<file path="src/rtl/mul_div_unit.sv">
// Iterative multiply/divide unit: shift-add multiply and restoring divide, one
// bit per cycle, fixed latency of WIDTH+2 clocks from accepted start to done.
module mul_div_unit #(
  parameter int WIDTH = 32
) (
  input  logic             clk,
  input  logic             reset,
  input  logic             start,
  input  logic [2:0]       operation,
  input  logic [WIDTH-1:0] leftOperand,
  input  logic [WIDTH-1:0] rightOperand,
  output logic             busy,
  output logic             done,
  output logic [WIDTH-1:0] result,
  output logic             divideByZero
);

  localparam int CountW = $clog2(WIDTH);
  localparam logic [CountW-1:0] countLast = CountW'(WIDTH - 1);

  localparam logic [2:0] opMul  = 3'd0;
  localparam logic [2:0] opMulu = 3'd1;
  localparam logic [2:0] opDiv  = 3'd2;
  localparam logic [2:0] opDivu = 3'd3;
  localparam logic [2:0] opRem  = 3'd4;
  localparam logic [2:0] opRemu = 3'd5;

  typedef enum logic [1:0] {IDLE, PREP, RUN, FIX} state_t;

  state_t state, stateNext;

  logic [2:0]        opReg;
  logic [WIDTH:0]    accHi;
  logic [WIDTH-1:0]  accLo;
  logic [WIDTH-1:0]  addend;
  logic [CountW-1:0] count;
  logic              negResult;
  logic              zeroDivisor;

  logic isMul, isDiv, isRem, isSigned, isReserved;
  logic [WIDTH-1:0] mulAddend;
  logic [WIDTH:0]   mulSum;
  logic [WIDTH:0]   divShift;
  logic [WIDTH+1:0] divDiff;
  logic             divFits;
  logic [WIDTH-1:0] magResult;
  logic [WIDTH-1:0] fixedResult;

  function automatic logic [WIDTH-1:0] magnitude(input logic signed [WIDTH-1:0] v,
                                                 input logic signedOp);
    logic signed [WIDTH-1:0] negV;
    negV = -v;
    return (signedOp && (v < 0)) ? $unsigned(negV) : $unsigned(v);
  endfunction

  // Two's-complement negate modulo 2^WIDTH, so MIN stays MIN.
  function automatic logic [WIDTH-1:0] applySign(input logic [WIDTH-1:0] mag,
                                                 input logic neg);
    logic signed [WIDTH-1:0] s;
    s = -$signed(mag);
    return neg ? $unsigned(s) : mag;
  endfunction

  assign isMul      = (opReg == opMul) || (opReg == opMulu);
  assign isRem      = (opReg == opRem) || (opReg == opRemu);
  assign isDiv      = (opReg == opDiv) || (opReg == opDivu) || isRem;
  assign isSigned   = (opReg == opMul) || (opReg == opDiv) || (opReg == opRem);
  assign isReserved = !isMul && !isDiv;

  assign mulAddend = accLo[0] ? addend : '0;
  assign mulSum    = accHi + {1'b0, mulAddend};
  assign divShift  = {accHi[WIDTH-1:0], accLo[WIDTH-1]};
  assign divDiff   = {1'b0, divShift} - {2'b00, addend};
  assign divFits   = !divDiff[WIDTH+1];

  assign magResult   = isRem ? accHi[WIDTH-1:0] : accLo;
  assign fixedResult = (isReserved || (isDiv && zeroDivisor)) ? '0
                                                              : applySign(magResult, negResult);

  assign busy = (state != IDLE);

  always_ff @(posedge clk) begin
    if (reset) state <= IDLE;
    else       state <= stateNext;
  end

  always_comb begin
    stateNext = state;
    unique case (state)
      IDLE: if (start) stateNext = PREP;
      PREP: stateNext = RUN;
      RUN:  if (count == countLast) stateNext = FIX;
      FIX:  stateNext = IDLE;
      default: stateNext = IDLE;
    endcase
  end

  // Datapath: operand capture, sign preparation, one iteration per RUN cycle.
  always_ff @(posedge clk) begin
    unique case (state)
      IDLE: begin
        if (start) begin
          opReg  <= operation;
          accLo  <= leftOperand;
          addend <= rightOperand;
        end
      end
      PREP: begin
        accHi <= '0;
        count <= '0;
        // Multiply iterates over the multiplier in accLo and adds the multiplicand.
        if (isMul) begin
          accLo  <= magnitude(addend, isSigned);
          addend <= magnitude(accLo, isSigned);
        end else begin
          accLo  <= magnitude(accLo, isSigned);
          addend <= magnitude(addend, isSigned);
        end
        negResult   <= isSigned && (isRem ? accLo[WIDTH-1]
                                          : (accLo[WIDTH-1] ^ addend[WIDTH-1]));
        zeroDivisor <= (addend == '0);
      end
      RUN: begin
        count <= count + CountW'(1);
        if (isMul) begin
          accHi <= {1'b0, mulSum[WIDTH:1]};
          accLo <= {mulSum[0], accLo[WIDTH-1:1]};
        end else if (isDiv) begin
          accHi <= divFits ? divDiff[WIDTH:0] : divShift;
          accLo <= {accLo[WIDTH-2:0], divFits};
        end
      end
      default: ;
    endcase
  end

  always_ff @(posedge clk) begin
    if (reset) begin
      done         <= 1'b0;
      result       <= '0;
      divideByZero <= 1'b0;
    end else begin
      done <= (state == FIX);
      if (state == FIX) begin
        result       <= fixedResult;
        divideByZero <= isDiv && zeroDivisor;
      end
    end
  end

endmodule

</file>
<file path="config.mk">
export PLATFORM = ihp-sg13g2
export DESIGN_NAME = mul_div_unit
export DESIGN_NICKNAME = d
export VERILOG_FILES = /design/src/rtl/mul_div_unit.sv
export SDC_FILE = /design/constraint.sdc
export NUM_CORES = 1
export LEC_CHECK = 0
export BUFFER_PORTS_ARGS = -buffer_cell sg13g2_buf_2
export CELL_PAD_IN_SITES_DETAIL_PLACEMENT = 0
export CELL_PAD_IN_SITES_GLOBAL_PLACEMENT = 2
export CORE_MARGIN = 18
export CORE_UTILIZATION = 39
export CTS_BUF_LIST = sg13g2_buf_8
export DETAILED_ROUTE_END_ITERATION = 8
export GPL_TIMING_DRIVEN = 0
export PLACE_DENSITY = 0.91
export SLEW_MARGIN = 20
export SYNTH_ARGS = -nofsm -noshare
export SYNTH_HDL_FRONTEND = slang
export SYNTH_SLANG_ARGS = --single-unit
</file>
<file path="constraint.sdc">
create_clock -name clk -period 3.4 [get_ports clk]
set_input_delay 0.34 -clock clk [delete_from_list [all_inputs] [get_ports clk]]
set_output_delay 0.34 -clock clk [all_outputs]
set_load 0.02 [all_outputs]
</file>
==> results of run 1 <==
[registers in the layout, summed over array words and instances, names as in the netlist]
name	count
zeroDivisor	1
result	32
negResult	1
state	2
divideByZero	1
opReg	3
accHi	33
done	1
addend	32
accLo	32
count	5
[power by group]
| part | internal (mW) | switching [mW] |
|---|---|---|
| registers | 2.70 | 0.0668 |
| logic | 1.66 | 2.93 |
| clock network | 1.07 | 0.648 |
| total | 5.43 | 3.65 |
[logic make-up (layout without fill, tap and decap cells)]
kind of cell / count (synthesis) / count (layout)
flip-flops: 143 / 143
buffers and inverters: 383 / 718
AO/OA/AOI/OAI: 670 / 670
multiplexers: 20 / 20
other: 1 / 143
XOR/XNOR: 217 / 217
AND/OR/NAND/NOR: 792 / 792
[critical path: cells and delay by family, from the launching register on]
| family | cells | cell delay [ns] |
|---|---|---|
| AO/OA/AOI/OAI | 3 | 0.33 |
| AND/OR/NAND/NOR | 1 | 0.09 |
| buffers and inverters | 15 | 2.36 |
| flip-flops | 1 | 0.17 |
| XOR/XNOR | 1 | 0.12 |
[layer usage]
layer	up-vias	track usage (%)	share of wire, %
Metal2	8537	31.8	42
Metal4	57	1.52	11
Metal3	1100	23.6	46
Metal5	-	0.0575	0.44
Metal1	8489	-	-
[worst min-delay path by stage]
stage,from,slack (ns),endpoint
finish,operation[2],0.20,opReg[2]
global placement,result[21],0.27,result[21]
CTS,operation[2],0.17,opReg[2]
global route,operation[2],0.13,opReg[2]
detailed placement,result[29],0.28,result[29]
floorplan,accHi[32],0.27,accHi[32]
[through the flow]
stage | setup WS, ns | setup TNS (ns)
after CTS | 0.00368 | 0
after detailed placement | -1.32 | -30.56
after global placement | 0.0727 | 0
after floorplan | 0.935 | 0
final | 0.173 | 0
after global routing | 0.00127 | 0
[cell usage in the layout (no fill, tap or decap)]
cell type  Yosys  final
a21oi_1      161    161
buf_16         2      2
dfrbpq_1     143    143
nor3_2         0      1
a21o_1        32     32
or4_1         10     10
nor2b_2        1      1
or2_1         29     29
nor3_1        51     50
xor2_1        51     51
buf_8         10     62
a22oi_1      123    123
nor4_2         4      4
tiehi          1    143
buf_4         30     45
inv_2          1      1
nand2_2        1      1
nand2_1      253    253
nand2b_2       0      1
nor2_2         2      3
mux2_1        20     20
o21ai_1      294    294
buf_2         45    161
nand4_1       23     23
a221oi_1      60     60
and4_1         5      5
nor2_1       194    193
nand3b_1       7      7
nor2b_1       37     37
xnor2_1      166    166
inv_1         94    109
nand3_1       61     61
and2_1        36     36
or3_1          4      4
nor4_1        18     18
and3_1        10     10
nand2b_1      46     45
buf_1        201    338
[layout make-up]
| class | instances | area share, % |
|---|---|---|
| timing repair buffer | 271 | 7.25 |
| tie | 143 | 3.27 |
| inverter | 95 | 1.64 |
| clock buffer | 49 | 3.65 |
| sequential | 143 | 22.1 |
| multi-input combinational | 1699 | 53.4 |
| clock inverter | 15 | 0.258 |
| buffer | 288 | 8.41 |
[repair_timing]
action / 4_1_cts / 5_1_grt
pin swaps: 4 / 7
resized for setup: 24 / 26
setup buffers: 3 / 6
setup endpoints to repair: 39 / 43
cloned: 0 / 0
hold endpoints to repair: 0 / 0
==> results.yml, run 1 <==
status:
  outcome: "complete, but fails checks"
  violations: "max-fanout violations"
cts:
  clock_latency_ns: 0.34
  numCtsBuffers: 49
  cts.sinks: 143
  clk_pin_slew_ns: 0.03
  cts_tree: "built"
  cts_buffer_depth: 3
  htreeDepth: 5
  clockRootBuffer: "buf_8"
  cts_hold_buf: 0
min_path:
  hold_class: "in -> reg"
  holdPathStages: 2
setup_path:
  critPathMaxFanout: 8
  max_stage_delay_ns: 0.25
  r2r_end: "accLo[31]"
  cpMostUsedCell: "buf_2"
  critPathArrivalTime_ns: 3.41
  reg2reg_slack_ns: 0.17
  criticalPathCategory: "reg -> reg"
  cp-startpoint: "accLo[0]"
  r2r_start: "accLo[0]"
  cp_cell_sequence: "buf_2 > buf_2 > buf_4 > buf_2 > buf_2 > buf_2 > buf_4 > buf_4 > buf_4 > buf_1 > buf_2 > buf_2 > buf_4 > buf_1 > buf_4 > nand2_1 > xor2_1 > o21ai_1 > a22oi_1 > o21ai_1"
  end_kind: "flop"
  crit_slowest_cell: "buf_4"
  endpoint: "accLo[31]"
  cp-start-kind: "flop"
  required_ns: 3.59
  r2r_cells: 20
drt:
  antenna_left: 0
  drt_pass1_iterations: 7
  drtIter0Drc: 2009
  metal4_length_um: 10600
  routed-wl-metal3_um: 45200
  viasPerCell: 6.73
  wirelength_um: 97400
  wire_per_inst_um: 36.0
  wl_metal2_um: 41200
  vias: 18200
  route.detailed.drc: 0
die:
  die_w_um: 300
  dieArea_um2: 89700
  num_rows: 69
  start_util_pct: 39.5
  die_height_um: 300
  tapCellCount: 0
  coreArea_um2: 68600
  io_pins: 105
final_layout:
  regArea_um2: 7010
  final_core_util_pct: 46.2
  stdcell_area_um2: 31700
  fillers: 4391
  n_antenna_cell: 0
  syn2layout_area_growth_pct: 17.1
  fin_cells: 2703
  fin_nets: 2760
  layout-drive-gt1-share_pct: 10.4
  multi_input_area_um2: 16900
global_routing:
  track_usage_pct: 14.0
  grt_overflow: 0
  grt_antenna_before_repair: 0
  grt_pass1_vias: 17300
  grt_max_degree: 17
  grt_first_pass_wirelength_um: 138000
yosys:
  netlist-cell-type-count: 36
  synth_area_leaders: "dfrbpq_1, o21ai_1, xnor2_1"
  netlist_area_um2: 27100
  yosysWarningCount: 1
  synth-simple-area-share_pct: 24.6
  synth_xor_area_share_pct: 11.6
  synth_cells: 2226
  synthTopCellsByCount: "o21ai_1, nand2_1, buf_1"
  syn_avg_cell_area_um2: 12.2
  synth_mux_area_share_pct: 1.34
  seq_area_frac_synth_pct: 25.9
  yosysTopAreaCell: "dfrbpq_1"
  synth_top_cell_area_share_pct: 25.9
  ys_ff_latch: 143
  synthFlopType: "dfrbpq_1"
  synth_comb_area_leader: "compound AO/OA/AOI/OAI gates"
  synth_compound_area_share_pct: 24.9
  synth.most_common_cell: "o21ai_1"
timing:
  timing.fmax_mhz: 310
  setup_violations: 0
  post-route-min-period_ns: 3.23
  rsz0062_at_grt: "false"
  max_slew.worst_pin.slew_ns: 0.451
  clock_skew_ns: 0.0245
  post-route-period-util_pct: 94.9
  maxSlewViolCount: 0
  slew_headroom_pct: 82.0
  holdWs_ns: 0.202
  report.final.hold_viol_count: 0
  drv_fanout: 1
placed_design:
  dp_hpwl_um: 80600
  io_buffers: 103
  finalWeightedCongestion: 0.514
  dp_cells: 2630
  dpl_cell_area_um2: 30200
power_and_ir_drop:
  ir_drop_uv: 6070
  power_density_nw_per_um2: 286
  finalPower_mw: 9.08
  p_leak_nw: 2430
job:
  drv_cap: 0
No activity file was read; power rests on OpenSTA's default activity.
==> run 2, diff against run 1 <==
--- a/config.mk
+++ b/config.mk
@@ -9,11 +9,11 @@
 export CELL_PAD_IN_SITES_DETAIL_PLACEMENT = 0
 export CELL_PAD_IN_SITES_GLOBAL_PLACEMENT = 2
 export CORE_MARGIN = 18
-export CORE_UTILIZATION = 39
+export CORE_UTILIZATION = 40
 export CTS_BUF_LIST = sg13g2_buf_8
 export DETAILED_ROUTE_END_ITERATION = 8
 export GPL_TIMING_DRIVEN = 0
-export PLACE_DENSITY = 0.91
+export PLACE_DENSITY = 0.93
 export SLEW_MARGIN = 20
 export SYNTH_ARGS = -nofsm -noshare
 export SYNTH_HDL_FRONTEND = slang
==> constraint.sdc (replaced) <==
create_clock -name clk -period 4.2 [get_ports clk]
set_input_delay 0.42 -clock clk [delete_from_list [all_inputs] [get_ports clk]]
set_output_delay 0.42 -clock clk [all_outputs]
set_load 0.02 [all_outputs]
==> run 2 against run 1 <==
Net effect:
- the run still ends with max-fanout violations unresolved
- sequential power decreased by 19%
- global-route usage increased by 0.20 points
- routed wire length decreased by 0.34%
- cell count decreased by 0.30%
- worst setup slack improved by 0.020 ns
- register-to-register slack improved by 0.02 ns
- power decreased by 20%
- non-clock buffer count decreased by 8
- via count decreased by 0.67%
- clock skew decreased by 0.012 ns
- fmax decreased by 19%
==> results.yml, run 2 (synthesized netlist as in run 1, its figures left out) <==
timing:
  slew_headroom_pct: 82.3
  rsz0062_at_grt: "false"
  post-route-min-period_ns: 4.01
  clock_skew_ns: 0.0126
  timing.fmax_mhz: 250
  max_slew.worst_pin.slew_ns: 0.445
  drv_fanout: 1
  tns_ns: 0
  maxSlewViolCount: 0
  setup_violations: 0
  post-route-period-util_pct: 95.4
  report.final.hold_viol_count: 0
die:
  io_pins: 105
  die_height_um: 296
  die_w_um: 296
  num_rows: 68
  tapCellCount: 0
  coreArea_um2: 66700
  dieArea_um2: 87700
  start_util_pct: 40.6
power_and_ir_drop:
  ir_drop_uv: 8900
  switching_share_pct: 40.3
  p_switching_mw: 2.93
  power_density_nw_per_um2: 231
  seqPwrFrac_pct: 30.8
  p_leak_nw: 2320
  p_clk_share_pct: 19.0
  combPwrFrac_pct: 50.2
  p_int_mw: 4.34
global_routing:
  grt_first_pass_wirelength_um: 138000
  grt_pass1_vias: 17300
  grt_max_degree: 17
  track_usage_pct: 14.2
  grt_overflow: 0
  grt_antenna_before_repair: 0
drt:
  drtIter0Drc: 1773
  wirelength_um: 97100
  route.detailed.drc: 0
  viasPerCell: 6.70
  vias: 18100
  wire_per_inst_um: 36.0
  antenna_left: 0
  drt_pass1_iterations: 5
cts:
  cts_hold_buf: 0
  clock_latency_ns: 0.33
  cts_tree: "built"
  cts_buffer_depth: 3
  htreeDepth: 5
  clk_pin_slew_ns: 0.03
  cts.sinks: 143
  clockRootBuffer: "buf_8"
  numCtsBuffers: 49
setup_path:
  reg2reg_slack_ns: 0.19
  criticalPathCategory: "reg -> reg"
  r2r_end: "accHi[30]"
  end_kind: "flop"
  r2r_start: "accLo[0]"
  cp_cell_sequence: "buf_2 > buf_2 > buf_1 > buf_2 > buf_1 > buf_2 > buf_2 > buf_1 > buf_2 > buf_1 > buf_1 > buf_1 > buf_2 > buf_1 > buf_1 > nand2_1 > xnor2_1 > xnor2_1 > a221oi_1"
  critPathArrivalTime_ns: 4.17
  required_ns: 4.36
  path_depth: 19
  cp-start-kind: "flop"
  crit_family: "buffers and inverters"
  critPathMaxFanout: 8
  crit_slowest_cell: "buf_1"
  cpMostUsedCell: "buf_1"
  max_stage_delay_ns: 0.41
  crit_buf_inv: 15
  r2r_cells: 19
final_layout:
  n_antenna_cell: 0
  fin_cells: 2695
  top_register: "accHi"
  mostFrequentLayoutCells: "buf_1, o21ai_1, nand2_1"
  largest_reg_flops: 33
  layout-drive-gt1-share_pct: 9.50
  fin_nets: 2752
  syn2layout_area_growth_pct: 16.2
  layout_commonest_cell: "buf_1"
placed_design:
  io_buffers: 103
  finalWeightedCongestion: 0.526
  dp_hpwl_um: 80300
  dp_cells: 2630
min_path:
  hp-start: "result[19]"
  min_to: "result[19]"
  holdPathStages: 2
  hold_class: "reg -> reg"
job:
  drv_cap: 0
status:
  outcome: "complete, but fails checks"
  violations: "max-fanout violations"
==> run 2: cell count changes in the layout (fill, tap and decap cells not counted) <==
cell	previous run	this run
buf_1	338	353
buf_2	161	154
buf_4	45	32
buf_8	62	59
nand2b_1	45	46
nand2b_2	1	0
nor2_1	193	194
nor2_2	3	2
nor3_1	50	51
nor3_2	1	0
==> run 2: metrics by stage <==
stage | hold slack [ns] | instance area (µm²) | utilization, % | setup slack, ns | power (mW)
finish | 0.286 | 31500 | 47.2 | 0.193 | 7.28
global route | 0.230 | 31500 | 47.2 | 0.0100 | 7.67
CTS | 0.231 | 31400 | 47.1 | 0.0112 | 7.17
detailed placement | 0.280 | 30200 | 45.2 | -0.359 | 5.78
global placement | 0.275 | 29000 | 43.5 | 0.966 | 5.55
floorplan | 0.272 | 28100 | - | 1.73 | 4.64
==> run 2: tightest hold or removal path: stages, from the launching register on <==
cell      delay, ns
dfrbpq_1       0.17
nand2_1        0.03
o21ai_1        0.04
==> run 2: what timing repair did <==
action	4_1_cts	5_1_grt
pin swaps	0	1
gates resized for setup	3	5
setup buffers	0	1
setup endpoints to repair	14	32
hold endpoints to repair	0	0
==> run 2: power groups by stage <==
stage	registers [mW]	logic (mW)	clock network, mW
4_1_cts	2.24	3.54	1.39
3_3_place_gp	2.25	3.30	0
5_1_grt	2.26	3.95	1.46
2_1_floorplan	2.24	2.40	0
6_report	2.24	3.65	1.39
3_5_place_dp	2.26	3.52	0
==> run 2: cell type report <==
type / count / area, µm²
clock inverters: 15 / 81.6
fillers: 4272 / 35300
clock buffers: 49 / 1160
flip-flops and latches: 143 / 7010
inverters: 95 / 519
repair buffers: 263 / 2120
plain buffers: 288 / 2630
tie cells: 143 / 1040
multi-input cells: 1699 / 16900
==> run 2: routing by layer <==
layer	vias up	global-route usage (%)	routed length [µm]
Metal5	-	0.0890	499
Metal4	41	1.98	10500
Metal3	1121	23.7	45100
Metal2	8418	32.1	41000
Metal1	8482	-	-
==> run 2: worst max path at each step <==
stage	from	end	slack, ns
floorplan	opReg[2]	result[28]	1.73
global placement	accLo[31]	accHi[27]	0.97
detailed placement	accLo[0]	accHi[19]	-0.36
CTS	accLo[0]	accHi[19]	0.01
global route	accLo[31]	accHi[25]	0.01
finish	accLo[0]	accHi[30]	0.19
==> run 3, diff against run 2 <==
--- a/config.mk
+++ b/config.mk
@@ -6,14 +6,13 @@
 export NUM_CORES = 1
 export LEC_CHECK = 0
 export BUFFER_PORTS_ARGS = -buffer_cell sg13g2_buf_2
-export CELL_PAD_IN_SITES_DETAIL_PLACEMENT = 0
-export CELL_PAD_IN_SITES_GLOBAL_PLACEMENT = 2
+export CAP_MARGIN = 20
 export CORE_MARGIN = 18
 export CORE_UTILIZATION = 40
 export CTS_BUF_LIST = sg13g2_buf_8
 export DETAILED_ROUTE_END_ITERATION = 8
 export GPL_TIMING_DRIVEN = 0
-export PLACE_DENSITY = 0.93
+export PLACE_DENSITY = 0.64
 export SLEW_MARGIN = 20
 export SYNTH_ARGS = -nofsm -noshare
 export SYNTH_HDL_FRONTEND = slang
==> run 3 against run 2 <==
Net effect:
- the run still ends with max-fanout violations unresolved
- power fell by 1.0%
- combinational power shrank 2%
- largest cell class unchanged
- global-route usage fell by 0.76 points
- critical path depth is 2 higher
- die area stayed put
- hold slack got worse by 0.0038 ns
- fmax increased by 0.88%
- sequential share of layout area is essentially flat
- clock-buffer cell count did not move
- critical endpoint is now accHi[19]
- cell area about the same
- non-clock buffer count is 1 lower
==> results.yml, run 3 (synthesized netlist as in run 1, its figures left out) <==
setup_path:
  end_kind: "flop"
  cp-startpoint: "accLo[0]"
  r2r_start: "accLo[0]"
  r2r_end: "accHi[19]"
  criticalPathCategory: "reg -> reg"
  critPathMaxFanout: 8
  required_ns: 4.39
  cp-start-kind: "flop"
  r2r_cells: 21
  reg2reg_slack_ns: 0.23
  critPathArrivalTime_ns: 4.17
global_routing:
  grt_busiest_layer: "Metal2"
  grt_first_pass_wirelength_um: 133000
  grt_max_degree: 17
  grt_pass1_vias: 16800
  grt_antenna_before_repair: 0
  metal4_usage_pct: 1.12
  globalRoutemetal2Util_pct: 30.9
  grt_util_metal3_pct: 22.2
  grt_overflow: 0
  track_usage_pct: 13.4
drt:
  drt_pass1_iterations: 5
  route.detailed.drc: 0
  wire_per_inst_um: 34.2
  vias: 18100
  viasPerCell: 6.74
  drtIter0Drc: 1851
  antenna_left: 0
  wirelength_um: 92200
die:
  die_w_um: 296
  num_rows: 68
  coreArea_um2: 66700
  io_pins: 105
  dieArea_um2: 87700
  tapCellCount: 0
  die_height_um: 296
  start_util_pct: 40.6
min_path:
  hp-start: "result[28]"
  hold_class: "reg -> reg"
  min_to: "result[28]"
  holdPathStages: 2
final_layout:
  top_register: "accHi"
  n_antenna_cell: 0
  regArea_um2: 7010
  syn2layout_area_growth_pct: 16.1
  fillers: 4218
  layout_commonest_cell: "buf_1"
  stdcell_area_um2: 31400
  fin_cells: 2694
  layout-drive-gt1-share_pct: 9.35
  multi_input_area_um2: 16900
  fin_nets: 2751
  mostFrequentLayoutCells: "buf_1, o21ai_1, nand2_1"
  largest_reg_flops: 33
cts:
  clock_latency_ns: 0.32
  clockRootBuffer: "buf_8"
  htreeDepth: 5
  cts_tree: "built"
  clk_pin_slew_ns: 0.03
  cts_buffer_depth: 3
  cts.sinks: 143
  cts_hold_buf: 0
  numCtsBuffers: 49
timing:
  holdWs_ns: 0.282
  setup_violations: 0
  post-route-min-period_ns: 3.97
  post-route-period-util_pct: 94.6
  slew_headroom_pct: 81.0
  maxSlewViolCount: 0
  timing.fmax_mhz: 252
  drv_fanout: 1
  report.final.hold_viol_count: 0
  fin_ws_ns: 0.228
  max_slew.worst_pin.slew_ns: 0.477
  clock_skew_ns: 0.00971
placed_design:
  dp_hpwl_um: 76900
  dp_cells: 2630
  dpl_cell_area_um2: 30200
  finalWeightedCongestion: 0.561
  io_buffers: 103
  post-place-ws_ns: -0.157
power_and_ir_drop:
  p_leak_nw: 2330
  power_density_nw_per_um2: 229
  finalPower_mw: 7.21
  ir_drop_uv: 6000
job:
  drv_cap: 0
status:
  violations: "max-fanout violations"
  outcome: "complete, but fails checks"
==> run 3: changes by cell type in the layout (fill, tap and decap cells not counted) <==
cell and change:
buf_1 +3, buf_2 -2, buf_4 -2
==> run 3: metrics by stage <==
| step | util (%) | setup TNS (ns) |
|---|---|---|
| 6_report | 47.1 | 0 |
| 5_1_grt | 47.1 | -0.00189 |
| 4_1_cts | 47.1 | 0 |
| 3_5_place_dp | 45.2 | -0.674 |
| 3_3_place_gp | 43.5 | 0 |
| 2_1_floorplan | - | 0 |
==> run 3: report_power, final <==
group	total (mW)	switching, mW	internal, mW
Sequential	2.24	0.0542	2.19
Combinational	3.58	2.30	1.28
Clock	1.38	0.517	0.865
Total	7.21	2.87	4.33
==> run 3: what timing repair did <==
item / 4_1_cts / 5_1_grt
setup endpoints to repair: 5 / 15
gates resized for setup: 2 / 2
setup buffers: 0 / 0
==> run 3: metal layers <==
layer / vias to the layer above / wire, µm
Metal1: 8483 / -
Metal4: 97 / 8820
Metal3: 1225 / 41600
Metal5: - / 1420
Metal2: 8341 / 40400
==> run 3: critical path: stages, from the launching register on <==
cell and delay [ns]:
dfrbpq_1 0.17, buf_2 0.09, buf_2 0.14, buf_1 0.23
buf_2 0.15, buf_1 0.20, buf_2 0.15, buf_2 0.17
buf_1 0.17, buf_1 0.21, buf_1 0.18, buf_1 0.23
buf_1 0.23, buf_2 0.22, buf_2 0.19, buf_2 0.24
buf_1 0.22, buf_2 0.24, a22oi_1 0.13, xnor2_1 0.11
o21ai_1 0.10, o21ai_1 0.07
==> run 3: worst max-delay path by stage <==
stage               slack [ns]    endpoint
floorplan                 1.73  result[28]
global placement          1.13   accHi[19]
detailed placement       -0.16   accHi[19]
CTS                       0.11   accHi[17]
global route            -0.002   accHi[17]
finish                    0.23   accHi[19]
==> run 3: area by class of cell <==
type                       instances  area share (%)
tie                              143            3.30
multi-input combinational       1699            53.8
clock buffer                      49            3.68
clock inverter                    15           0.260
inverter                          95            1.65
buffer                           288            8.36
timing repair buffer             262            6.66
sequential                       143            22.3
